## src/rtl/pipelined_control.sv

```systemverilog
// LEGv8 control path: decodes IF/ID into a control bundle, carries it through
// ID/EX, EX/MEM and MEM/WB, and handles load-use stalls, flush, freeze and illegal-opcode accounting.
module pipelined_control #(
  parameter int unsigned REG_AW    = 5,
  parameter int unsigned ZERO_REG  = 31,
  parameter int unsigned LINK_REG  = 30,
  parameter int unsigned HAZARD_EN = 1,
  parameter int unsigned ILL_CNT_W = 8
) (
  input  logic                 clock,
  input  logic                 reset_n,
  input  logic [31:0]          id_instr,
  input  logic                 id_valid,
  input  logic                 freeze,
  input  logic                 flush,
  output logic                 stall_out,
  output logic                 id_reg2loc,
  output logic                 ex_valid,
  output logic                 ex_alu_src,
  output logic [1:0]           ex_alu_op,
  output logic [REG_AW-1:0]    ex_rd,
  output logic                 mem_valid,
  output logic                 mem_read,
  output logic                 mem_write,
  output logic                 mem_branch,
  output logic                 mem_uncond,
  output logic                 mem_branchlink,
  output logic                 mem_branchreg,
  output logic                 mem_not_zero,
  output logic                 wb_valid,
  output logic                 wb_reg_write,
  output logic                 wb_mem_to_reg,
  output logic [REG_AW-1:0]    wb_rd,
  output logic                 illegal_seen,
  output logic [ILL_CNT_W-1:0] illegal_count
);

  typedef struct packed {
    logic              valid;
    logic              alu_src;
    logic [1:0]        alu_op;
    logic              mem_read;
    logic              mem_write;
    logic              branch;
    logic              uncond;
    logic              branchlink;
    logic              branchreg;
    logic              not_zero;
    logic              reg_write;
    logic              mem_to_reg;
    logic [REG_AW-1:0] rd;
  } ex_t;

  typedef struct packed {
    logic              valid;
    logic              mem_read;
    logic              mem_write;
    logic              branch;
    logic              uncond;
    logic              branchlink;
    logic              branchreg;
    logic              not_zero;
    logic              reg_write;
    logic              mem_to_reg;
    logic [REG_AW-1:0] rd;
  } mem_t;

  typedef struct packed {
    logic              valid;
    logic              reg_write;
    logic              mem_to_reg;
    logic [REG_AW-1:0] rd;
  } wb_t;

  ex_t  idex, dec;
  mem_t exmem, mem_next;
  wb_t  memwb;
  logic [10:0] op;
  logic [4:0]  r2;
  logic illegal, reg2loc, uses_rn, uses_r2, is_bl, hazard;
  logic unused_bits;

  assign op          = id_instr[31:21];
  assign unused_bits = ^id_instr[15:10];

  always_comb begin
    dec     = '0;
    illegal = 1'b0;
    reg2loc = 1'b0;
    uses_rn = 1'b1;
    uses_r2 = 1'b0;
    is_bl   = 1'b0;
    casez (op)
      11'b10001011000, 11'b11001011000, 11'b10001010000,
      11'b10101010000, 11'b11001010000: begin
        dec.reg_write = 1'b1; dec.alu_op = 2'b10; uses_r2 = 1'b1;
      end
      11'b11010011011, 11'b11010011010: begin
        dec.alu_src = 1'b1; dec.reg_write = 1'b1; dec.alu_op = 2'b10;
      end
      11'b11111000010: begin
        dec.alu_src = 1'b1; dec.mem_to_reg = 1'b1; dec.reg_write = 1'b1; dec.mem_read = 1'b1;
      end
      11'b11111000000: begin
        reg2loc = 1'b1; dec.alu_src = 1'b1; dec.mem_write = 1'b1; uses_r2 = 1'b1;
      end
      11'b11010110000: dec.branchreg = 1'b1;
      11'b1011010????: begin
        reg2loc = 1'b1; dec.branch = 1'b1; dec.alu_op = 2'b01; dec.not_zero = op[3];
        uses_rn = 1'b0; uses_r2 = 1'b1;
      end
      11'b100101?????: begin
        dec.uncond = 1'b1; dec.branchlink = 1'b1; dec.reg_write = 1'b1; dec.alu_op = 2'b01;
        uses_rn = 1'b0; is_bl = 1'b1;
      end
      11'b000101?????: begin
        dec.uncond = 1'b1; dec.alu_op = 2'b01; uses_rn = 1'b0;
      end
      default: begin
        illegal = 1'b1; uses_rn = 1'b0;
      end
    endcase
    dec.valid = 1'b1;
    dec.rd    = is_bl ? REG_AW'(LINK_REG) : REG_AW'(id_instr[4:0]);
  end

  assign id_reg2loc = reg2loc;
  assign r2         = reg2loc ? id_instr[4:0] : id_instr[20:16];

  assign hazard = idex.valid && idex.mem_read && (idex.rd != REG_AW'(ZERO_REG)) && id_valid &&
                  ((uses_rn && (idex.rd == REG_AW'(id_instr[9:5]))) ||
                   (uses_r2 && (idex.rd == REG_AW'(r2))));
  assign stall_out = (HAZARD_EN != 0) && hazard && !flush && !freeze;

  always_comb begin
    mem_next            = '0;
    mem_next.valid      = idex.valid;
    mem_next.mem_read   = idex.mem_read;
    mem_next.mem_write  = idex.mem_write;
    mem_next.branch     = idex.branch;
    mem_next.uncond     = idex.uncond;
    mem_next.branchlink = idex.branchlink;
    mem_next.branchreg  = idex.branchreg;
    mem_next.not_zero   = idex.not_zero;
    mem_next.reg_write  = idex.reg_write;
    mem_next.mem_to_reg = idex.mem_to_reg;
    mem_next.rd         = idex.rd;
  end

  // MEM/WB advances on flush too, so the resolving branch (and BL's link write) retires.
  always_ff @(posedge clock or negedge reset_n) begin
    if (!reset_n) begin
      idex          <= '0;
      exmem         <= '0;
      memwb         <= '0;
      illegal_seen  <= 1'b0;
      illegal_count <= '0;
    end else if (!freeze) begin
      memwb <= '{valid: exmem.valid, reg_write: exmem.reg_write,
                 mem_to_reg: exmem.mem_to_reg, rd: exmem.rd};
      if (flush) begin
        idex  <= '0;
        exmem <= '0;
      end else begin
        exmem <= mem_next;
        if (stall_out || !id_valid) begin
          idex <= '0;
        end else begin
          idex <= dec;
          if (illegal) begin
            illegal_seen <= 1'b1;
            if (illegal_count != '1) illegal_count <= illegal_count + ILL_CNT_W'(1);
          end
        end
      end
    end
  end

  assign ex_valid       = idex.valid;
  assign ex_alu_src     = idex.alu_src;
  assign ex_alu_op      = idex.alu_op;
  assign ex_rd          = idex.rd;
  assign mem_valid      = exmem.valid;
  assign mem_read       = exmem.mem_read;
  assign mem_write      = exmem.mem_write;
  assign mem_branch     = exmem.branch;
  assign mem_uncond     = exmem.uncond;
  assign mem_branchlink = exmem.branchlink;
  assign mem_branchreg  = exmem.branchreg;
  assign mem_not_zero   = exmem.not_zero;
  assign wb_valid       = memwb.valid;
  assign wb_reg_write   = memwb.reg_write;
  assign wb_mem_to_reg  = memwb.mem_to_reg;
  assign wb_rd          = memwb.rd;

endmodule

```

## config.mk

```make
export PLATFORM = asap7
export DESIGN_NAME = pipelined_control
export DESIGN_NICKNAME = d
export VERILOG_FILES = /design/src/rtl/pipelined_control.sv
export SDC_FILE = /design/constraint.sdc
export NUM_CORES = 1
export LEC_CHECK = 0
export BUFFER_PORTS_ARGS = -buffer_cell BUFx2_ASAP7_75t_R
export CAP_MARGIN = 5
export CORE_AREA = 1 1 9.4 11.3
export CORNER = BC
export CTS_CLUSTER_DIAMETER = 20
export CTS_CLUSTER_SIZE = 25
export DETAILED_ROUTE_END_ITERATION = 7
export DIE_AREA = 0 0 10.4 12.3
export PLACE_DENSITY = 0.74
export SYNTH_ARGS = -nofsm -noshare
export SYNTH_HDL_FRONTEND = slang
export SYNTH_SLANG_ARGS = --single-unit
```

## constraint.sdc

```tcl
# times in ps, capacitances in fF
create_clock -name clock -period 320 [get_ports clock]
set_clock_uncertainty 20 [all_clocks]
set_input_delay 16 -clock clock [delete_from_list [all_inputs] [get_ports clock]]
set_output_delay 16 -clock clock [all_outputs]
set_load 2 [all_outputs]
```

==> summary.txt, run 1 <==
STA
  – RSZ-0062 raised after global routing: no
  – Fin crit share: 95.87%
  – Setup Viol. Count Final: 0
  – Actual slew at the worst max-slew pin: approximately 180 ps
  – PnR worst setup slack: roughly 13 ps
  – Post-route setup TNS: 0 ps
  – Fmax: between 3000 and 4000 MHz
  – Fin. max-slew vios: 0
  – Slew margin rel.: about 44%
  – Crit path time final: 306.8 ps
  – Worst hold margin: -0.2648 ps
  – Final hold vios: 1

Placed design
  – Buffers on Ports: 66
  – Dpl hpwl: between 600 and 700 um
  – Final RePlAce weighted congestion: between 0.5 and 0.6
  – Dpl cell area: about 49 um2
  – Post-place setup slack: just over 9 ps
  – Dpl cells: 479

Floorplanning
  – Total core area: 83.62 um2
  – IO Pins: 73
  – # rows: 37
  – Die height: ~12 um
  – Chip width: 10.40 um
  – Initial cell density of the core: between 40% and 50%
  – Total die area: between 100 and 150 um2

CTS
  – CTS tree: built
  – CTS root buf: BUFx2
  – CTS Buf Count: 5
  – CTS resizes: 0
  – Clk slew on worst S/H paths: between 30 and 40 ps
  – Longest Clk Path Bufs: 2
  – Clock sink count: 48
  – H-tree levels: 2
  – Hold_buf cts: 35
  – Worst-Skew Late Latency: approximately 42 ps
  – Setup Fix Bufs, Post-CTS: 0

Synth
  – Distinct cells, synth: 31
  – Post-synthesis area per instance: approximately 0.14 um2
  – Seq/Total Area, Yosys: 44.18%
  – Yosys warns: 1
  – Yosys reg bits: 48
  – Post-Syn Area: a little over 40 um2
  – Post-Synthesis Cells: between 300 and 400

Setup path
  – Crit Path Category: register to output port
  – CP required: 284 ps
  – CP Launch Type: register
  – Data arrival, critical path: ~270 ps
  – CP Capture Type: output port
  – Worst-path maximum fanout: 9

Route
  – First DRT Iteration DRCs: 109
  – Routed wl M3: between 400 and 500 um
  – Via total after detailed routing: roughly 3200
  – DR WL/cell: ~1.6 um
  – M2 WL: 272 um
  – WL final: roughly 810 um
  – Antenna-violating nets left: 0
  – M4 wire len: about 68 um
  – DRC: 0
  – DRT Pass-1 Iters: 3
  – Via-to-Cell Ratio: ~6.2

GRT
  – First-pass GRT wire length: approximately 1400 um
  – Vias in the first global route: a little over 3000
  – GRT Overall Usage: between 8 and 9%
  – Largest net degree at the start of global routing: 49
  – Gr ovfl total: 0

Final layout
  – Area Growth Syn to Fin: 27.19%
  – Final Util: between 60% and 70%
  – Most frequent cells in the layout: 106 x BUFx2, 61 x INVx1, 48 x DFFASRHQNx1, 48 x TIEHIx1, 22 x OR3x1
  – Fin area: 52.39 um2
  – Diode count: 0
  – Share of layout cells above drive strength 1: between 30% and 40%
  – Most common cell after layout, fill and taps aside: BUFx2
  – Final cell count without fillers: between 500 and 600
  – Largest registers: idex: 8 flops, illegal_count: 8 flops, exmem: 6 flops
  – Final net count: 484

Power and ir drop
  – Power per cell area: 9438 nW/um2
  – Total power: just under 0.5 mW
  – VDD IR max: approximately 3900 uV
  – P_leak: 25.47 nW

Flow run
  – Max cap viols: 0

Outcome
  – Failing checks: hold timing
  – Run status: finished with violations

Min path
  – Hold WC Path Type: input pin to async pin
[worst max-delay path, cell delays in order (launching register included)]
cell,delay [ps]
DFFASRHQNx1,56
INVx1,23
AND2x2,23
OA211x2,21
OR4x1,26
AND3x2,14
AOI22x1,11
OR2x2,25
NOR2x1,9
BUFx2,17
[cells by family (layout without fill, tap and decap cells)]
family / after synthesis / after routing / share of synthesized area (%)
AO/OA/AOI/OAI: 71 / 71 / 19.43
other: 1 / 48 / 0.1062
buffers and inverters: 78 / 174 / 9.664
XOR/XNOR: 11 / 11 / 4.389
AND/OR/NAND/NOR: 96 / 96 / 22.23
flip-flops: 48 / 48 / 44.18
[layer usage]
metal  share of wire, %  global-route usage, %  vias to the layer above
M3                   54                  18.22                      171
M6                    0                      0                        0
M2                   33                  16.02                     1744
M1                    -                      -                     1271
M4                  8.4                  2.604                       40
M7                    0                      0                        -
M5                  4.3                  2.681                        0
[worst paths after layout]
kind                               endpoint  cells past startpoint  slack, ps   startpoint
min in group clock                 ex_rd[1]                      5          5  id_instr[1]
hold reg to reg                    mem_read                      1         19     mem_read
max in group asynchronous  illegal_count[2]                      3        243      reset_n
setup reg to reg                   idex[12]                     10         22     ex_rd[1]
hold / removal                wb_mem_to_reg                      3       -0.3      reset_n
setup / recovery                  stall_out                      9         13     ex_rd[1]
[Yosys cell counts]
cell         number  area share [%]
AOI211x1          1            0.42
OR2x2             2            0.42
NOR3x1            3             1.2
NOR2x1           10             2.1
XNOR2x2           3             1.2
INVx1            61             6.5
AO211x2           1            0.57
OAI21x1          15             4.2
NAND2x1          17             3.6
OR3x1            22             4.7
AO32x1           14             4.0
AND3x2            1            0.25
DFFASRHQNx1      48              44
OR4x1             5             1.2
AND4x1            7             1.7
BUFx6f            1            0.35
AND2x2           13             2.8
OR5x1             6             1.7
AO21x1           11             2.3
OA21x2           14             3.5
OAI22x1           1            0.35
XOR2x2            5             1.9
BUFx2            16             2.8
AOI22x1           1            0.35
XNOR2x1           3             1.3
TIEHIx1           1            0.11
OA211x2          11             3.1
AOI21x1           1            0.28
AND3x1            4            0.85
AO22x1            1            0.32
AND5x1            6             1.7
[report_power, final]
part	internal (mW)	total, mW	switching (mW)
registers	0.190	0.217	0.0264
logic	0.0890	0.177	0.0875
clock network	0.0269	0.101	0.0744
[layout make-up]
| class | count | area, um2 |
|---|---|---|
| clock buffers | 5 | 0.3645 |
| clock inverters | 3 | 0.2187 |
| fillers | 485 | 31.23 |
| inverters | 61 | 2.668 |
| multi-input cells | 178 | 18.97 |
| flip-flops and latches | 48 | 18.20 |
| well taps | 74 | 2.158 |
| tie cells | 48 | 2.100 |
| repair buffers | 105 | 7.713 |
(Power assumes the default switching activity.)
==> inputs of run 2 (changes only) <==
Settings changed: REMOVE_ABC_BUFFERS set to 1.
==> run 2 against run 1 <==
  * The run still ends with hold timing unresolved
  * Non-clock buffer count grew 2
  * Clock power grew 21%
  * Final cell count grew 0.38%
  * Critical endpoint unchanged
  * Critical path depth is the same
  * Clock-buffer cell count grew 1
  * Combinational power is essentially flat
==> summary.txt, run 2 (same netlist as run 1, synthesis figures left out) <==
Flow run
  – Max cap viols: 0 (unchanged)

CTS
  – Setup Fix Bufs, Post-CTS: 0 (unchanged)
  – Hold_buf cts: 35 (unchanged)
  – Worst-Skew Late Latency: 42 ps (about the same)
  – CTS root buf: BUFx2
  – CTS Buf Count: 5 (unchanged)
  – CTS resizes: 0 (unchanged)
  – H-tree levels: 2 (unchanged)
  – Clk slew on worst S/H paths: 34 ps (about the same)
  – CTS tree: built
  – Longest Clk Path Bufs: 2 (unchanged)
  – Clock sink count: 48 (unchanged)

GRT
  – Gr ovfl total: 0 (unchanged)
  – Largest net degree at the start of global routing: 49 (unchanged)
  – Vias in the first global route: 3132 (+0.58%)
  – GRT Overall Usage: 8.511% (+0.37 points)
  – First-pass GRT wire length: 1425 um (+3.7%)

STA
  – Setup Viol. Count Final: 0 (unchanged)
  – RSZ-0062 raised after global routing: no
  – Post-route setup TNS: 0 ps (unchanged)
  – Worst hold margin: -8.819 ps (-8.554 ps)
  – Fin crit share: 96.16% (+0.29 points)
  – Actual slew at the worst max-slew pin: 171.9 ps (-7.526 ps)
  – PnR worst setup slack: 12.28 ps (-0.9366 ps)
  – Slew margin rel.: 46.29% (+2.4 points)
  – Fin. max-slew vios: 0 (unchanged)
  – Fmax: 3250 MHz (-0.30%)
  – Final hold vios: 2 (+1)
  – Crit path time final: 307.7 ps (+0.9366 ps)

Floorplanning
  – # rows: 37 (unchanged)
  – Die height: 12.30 um (unchanged)
  – Total core area: 83.62 um2 (unchanged)
  – Total die area: 127.9 um2 (unchanged)
  – IO Pins: 73 (unchanged)
  – Chip width: 10.40 um (unchanged)
  – Initial cell density of the core: 49.26% (unchanged)

Route
  – DRT Pass-1 Iters: 4 (+1)
  – Via total after detailed routing: 3285 (+1.8%)
  – Antenna-violating nets left: 0 (unchanged)
  – First DRT Iteration DRCs: 114 (+4.6%)
  – WL final: 849 um (+4.6%)
  – DRC: 0 (unchanged)
  – DR WL/cell: 1.620 um (+4.2%)
  – Via-to-Cell Ratio: 6.269 (+1.4%)

Placed design
  – Dpl hpwl: 635.7 um (+0.47%)
  – Final RePlAce weighted congestion: 0.5220 (+0.19%)
  – Dpl cells: 481 (+0.42%)
  – Buffers on Ports: 66 (unchanged)
  – Dpl cell area: 49.43 um2 (+0.36%)
  – Post-place setup slack: 8.530 ps (-0.5549 ps)

Final layout
  – Share of layout cells above drive strength 1: 36.67% (+0.28 points)
  – Final cell count without fillers: 524 (+0.38%)
  – Layout fillers: 510 (+5.2%)
  – Diode count: 0 (unchanged)
  – Fin area: 52.74 um2 (+0.67%)
  – Largest registers: idex: 8 flops, illegal_count: 8 flops, exmem: 6 flops
  – Final net count: 486 (+0.41%)
  – Area Growth Syn to Fin: 28.04%
  – Most common cell after layout, fill and taps aside: BUFx2
  – Most frequent cells in the layout: 106 x BUFx2, 61 x INVx1, 48 x DFFASRHQNx1, 48 x TIEHIx1, 22 x OR3x1

Power and ir drop
  – Power per cell area: 9809 nW/um2 (+3.9%)
  – P_leak: 25.85 nW (+1.5%)
  – VDD IR max: 3691 uV (-4.8%)
  – Total power: 0.5173 mW (+4.6%)

Setup path
  – CP required: 284 ps (about the same)
  – Data arrival, critical path: 272 ps (about the same)
  – CP Capture Type: output port
  – Worst-path maximum fanout: 9 (unchanged)
  – Crit Path Category: register to output port
  – CP Launch Type: register

Outcome
  – Failing checks: hold timing
  – Run status: finished with violations

Min path
  – Hold WC Path Type: input pin to async pin
## run 2: cell types whose count changed in the layout (fill, tap and decap cells not counted)
cell | before | now
BUFx12 | 0 | 1
BUFx3 | 4 | 6
INVx3 | 3 | 1
INVx4 | 0 | 1
## run 2: report_power, final
part	total [mW]	internal [mW]	switching, mW
sequential	0.217	0.190	0.0265
combinational	0.178	0.0892	0.0891
clock	0.122	0.0467	0.0755
## run 2: area by class of cell
type	count	area, um2	share of cell area, %
clock buffers	6	0.5978	1.134
clock inverters	2	0.1604	0.3041
inverters	61	2.668	5.059
multi-input cells	178	18.97	35.97
flip-flops and latches	48	18.20	34.50
well taps	74	2.158	4.092
tie cells	48	2.100	3.981
repair buffers	107	7.888	14.96
## run 2: per-stage QoR
step / util [%] / hold slack (ps)
global route: 63.07 / 2.192
floorplan: - / -20.90
global placement: 59.11 / 14.63
finish: 63.07 / -8.819
CTS: 63.07 / 2.302
detailed placement: 59.11 / 14.97
## run 2: worst paths after layout
path / depth (start not counted) / slack [ps] / startpoint / to
max in group asynchronous: 3 / 242 / reset_n / idex[7]
worst max-delay path: 9 / 12 / ex_rd[2] / stall_out
worst min-delay path: 3 / -9 / reset_n / wb_valid
min in group clock: 5 / 3 / id_instr[0] / ex_rd[0]
worst min register to register: 1 / 19 / mem_read / mem_read
worst max register to register: 10 / 21 / ex_rd[2] / idex[12]
## run 2: metal layers
| layer | wire length, um | share of wire, % | GRT usage, % | up-vias |
|---|---|---|---|---|
| M7 | 0 | 0 | 0 | - |
| M6 | 0 | 0 | 0 | 0 |
| M5 | 40 | 4.7 | 3.074 | 0 |
| M4 | 74 | 8.7 | 2.823 | 46 |
| M3 | 459 | 54 | 18.75 | 188 |
| M2 | 275 | 32 | 16.77 | 1777 |
| M1 | - | - | - | 1274 |
## run 2: worst max-delay path, cell delays in order (launching register included)
cell	delay, ps
DFFASRHQNx1	55
INVx1	23
AND2x2	23
OA211x2	22
OR4x1	26
AND3x2	15
AOI22x1	11
OR2x2	25
NOR2x1	10
BUFx2	17
==> inputs of run 3 (changes only) <==
Settings changed: PLACE_DENSITY 0.74 to 0.81.
Clock period 320 ps to 270 ps, I/O delays scaled along.
==> run 3 against run 2 <==
  * Clock power grew 11%
  * Die area is the same
  * Critical path depth is the same
  * Register-to-register slack lost 23 ps
  * Via count grew 3.3%
  * The run ends with hold timing, setup timing unresolved
==> summary.txt, run 3 (same netlist as run 1, synthesis figures left out) <==
Setup path
  – Worst-path maximum fanout: 6 (-3)
  – Critical path's slowest cell: DFFASRHQNx1
  – Crit Path Category: register to output port
  – Critical Path, Cell by Cell: INVx2 > AND2x2 > OA211x2 > OR4x1 > AND3x2 > AOI22x1 > OR2x2 > NOR2x1 > BUFx3
  – Data arrival, critical path: 245 ps (-27 ps)
  – CP Capture Type: output port
  – R2R Path Start: ex_rd[1]
  – R2R depth: 9 (-1)
  – CP Launch Type: register
  – Reg2reg setup slack: -2 ps (-23 ps)
  – Slowest stage delay, CP: 50 ps (-5 ps)
  – Reg2reg end: illegal_count[2]
  – CP required: 237 ps (-47 ps)

Final layout
  – Final cell count without fillers: 539 (+2.9%)
  – Area Growth Syn to Fin: 32.04%
  – Largest registers: idex: 8 flops, illegal_count: 8 flops, exmem: 6 flops
  – Final Util: 65.04% (+2.0 points)
  – Share of layout cells above drive strength 1: 39.35% (+2.7 points)
  – Most frequent cells in the layout: 99 x BUFx2, 58 x INVx1, 48 x DFFASRHQNx1, 48 x TIEHIx1, 27 x BUFx3
  – Most common cell after layout, fill and taps aside: BUFx2
  – Final net count: 501 (+3.1%)
  – Diode count: 0 (unchanged)

CTS
  – H-tree levels: 2 (unchanged)
  – Longest Clk Path Bufs: 2 (unchanged)
  – CTS tree: built
  – Clk slew on worst S/H paths: 32 ps (-2 ps)
  – Worst-Skew Late Latency: 43 ps (about the same)
  – CTS root buf: BUFx2
  – CTS Buf Count: 5 (unchanged)
  – Clock sink count: 48 (unchanged)

Route
  – First DRT Iteration DRCs: 38 (-67%)
  – DR WL/cell: 1.581 um (-2.4%)
  – Via total after detailed routing: 3394 (+3.3%)
  – DRT Pass-1 Iters: 2 (-2)
  – Via-to-Cell Ratio: 6.297 (+0.44%)
  – WL final: 852 um (+0.35%)
  – Antenna-violating nets left: 0 (unchanged)
  – DRC: 0 (unchanged)

Placed design
  – Dpl hpwl: 671.8 um (+5.7%)
  – Final RePlAce weighted congestion: 0.5410 (+3.6%)
  – Buffers on Ports: 66 (unchanged)
  – Dpl cells: 500 (+4.0%)

Power and ir drop
  – P_leak: 27.81 nW (+7.6%)
  – Power per cell area: 11280 nW/um2 (+15%)
  – VDD IR max: 4905 uV (+33%)
  – Total power: 0.6136 mW (+19%)

Floorplanning
  – Total core area: 83.62 um2 (unchanged)
  – Total die area: 127.9 um2 (unchanged)
  – Chip width: 10.40 um (unchanged)
  – Die height: 12.30 um (unchanged)
  – Initial cell density of the core: 49.26% (unchanged)
  – # rows: 37 (unchanged)
  – IO Pins: 73 (unchanged)

GRT
  – Gr ovfl total: 0 (unchanged)
  – GRT Overall Usage: 8.372% (-0.14 points)
  – Vias in the first global route: 3221 (+2.8%)
  – Largest net degree at the start of global routing: 49 (unchanged)
  – First-pass GRT wire length: 1425 um (unchanged)

Min path
  – Hold WC Path Type: input pin to async pin

Flow run
  – Max cap viols: 0 (unchanged)

STA
  – Worst hold margin: -6.047 ps (+2.772 ps)
  – Final hold vios: 7 (+5)
  – RSZ-0062 raised after global routing: yes
  – Slew margin rel.: 47.82% (+1.5 points)
  – Post-route setup TNS: -12.19 ps (-12.19 ps)
  – Fin crit share: 103.0%
  – Crit path time final: between 200 and 300 ps
  – Setup Viol. Count Final: 3 (+3)
  – Fmax: roughly 3600 MHz
  – PnR worst setup slack: -8.066 ps (-20.35 ps)
  – Fin. max-slew vios: 0 (unchanged)
  – Actual slew at the worst max-slew pin: 167.0 ps (-4.867 ps)

Outcome
  – Failing checks: hold timing, setup timing
  – Run status: finished with violations
-- run 3: changes by cell type in the layout (fill, tap and decap cells not counted), moves of 3 or more --
cell / change
BUFx3: +21
BUFx2: -7
AND2x2: -3
AND2x4: +3
INVx1: -3
INVx2: +3
-- run 3: how the worst max path moves through the flow --
| stage | slack [ps] | to | startpoint |
|---|---|---|---|
| 3_3_place_gp | -24 | illegal_count[2] | id_instr[24] |
| 5_1_grt | -16 | stall_out | ex_rd[0] |
| 4_1_cts | -8 | stall_out | ex_rd[0] |
| 2_1_floorplan | -11 | illegal_count[2] | id_instr[24] |
| 3_5_place_dp | -27 | illegal_count[2] | id_instr[24] |
| 6_report | -8 | stall_out | ex_rd[1] |
-- run 3: worst max-delay path, delay by kind of cell (launching register included) --
kind            cells  cell delay [ps]
buf+inv             2               29
compound gates      2               32
flops               1               50
simple gates        5               89
-- run 3: metal layers --
layer / GRT usage (%) / share of wire, % / vias to the layer above / wire length [um]
M3: 18.70 / 53 / 203 / 455
M5: 2.943 / 4.6 / 0 / 39
M7: 0 / 0 / - / 0
M4: 2.164 / 8.0 / 42 / 68
M6: 0 / 0 / 0 / 0
M1: - / - / 1304 / -
M2: 16.80 / 34 / 1845 / 288
-- run 3: per-stage QoR --
stage               worst slack, ps  instance area [um2]
finish                       -8.066                54.38
global route                 -16.02                54.38
CTS                          -8.014                54.38
detailed placement           -26.69                51.15
global placement             -24.36                51.15
floorplan                    -11.47                41.93
-- run 3: power breakdown --
| group | internal [mW] | switching, mW | total [mW] |
|---|---|---|---|
| registers | 0.225 | 0.0307 | 0.256 |
| clock network | 0.0472 | 0.0893 | 0.136 |
| logic | 0.112 | 0.109 | 0.221 |
-- run 3: timing repair --
action / in CTS / in global routing
pin swaps: 6 / 1
resized for setup: 7 / 0
hold buffers: 29 / 0
setup endpoints to repair: 6 / 8
hold endpoints to repair: 81 / 0
setup buffers: 2 / 0
-- run 3: final cells by class --
| class | instances | area [um2] |
|---|---|---|
| tie | 48 | 2.100 |
| inverter | 61 | 2.712 |
| fill | 471 | 29.23 |
| clock inverter | 2 | 0.1750 |
| timing repair buffer | 122 | 9.360 |
| tap | 74 | 2.158 |
| multi-input combinational | 178 | 19.14 |
| sequential | 48 | 18.20 |
| clock buffer | 6 | 0.5395 |
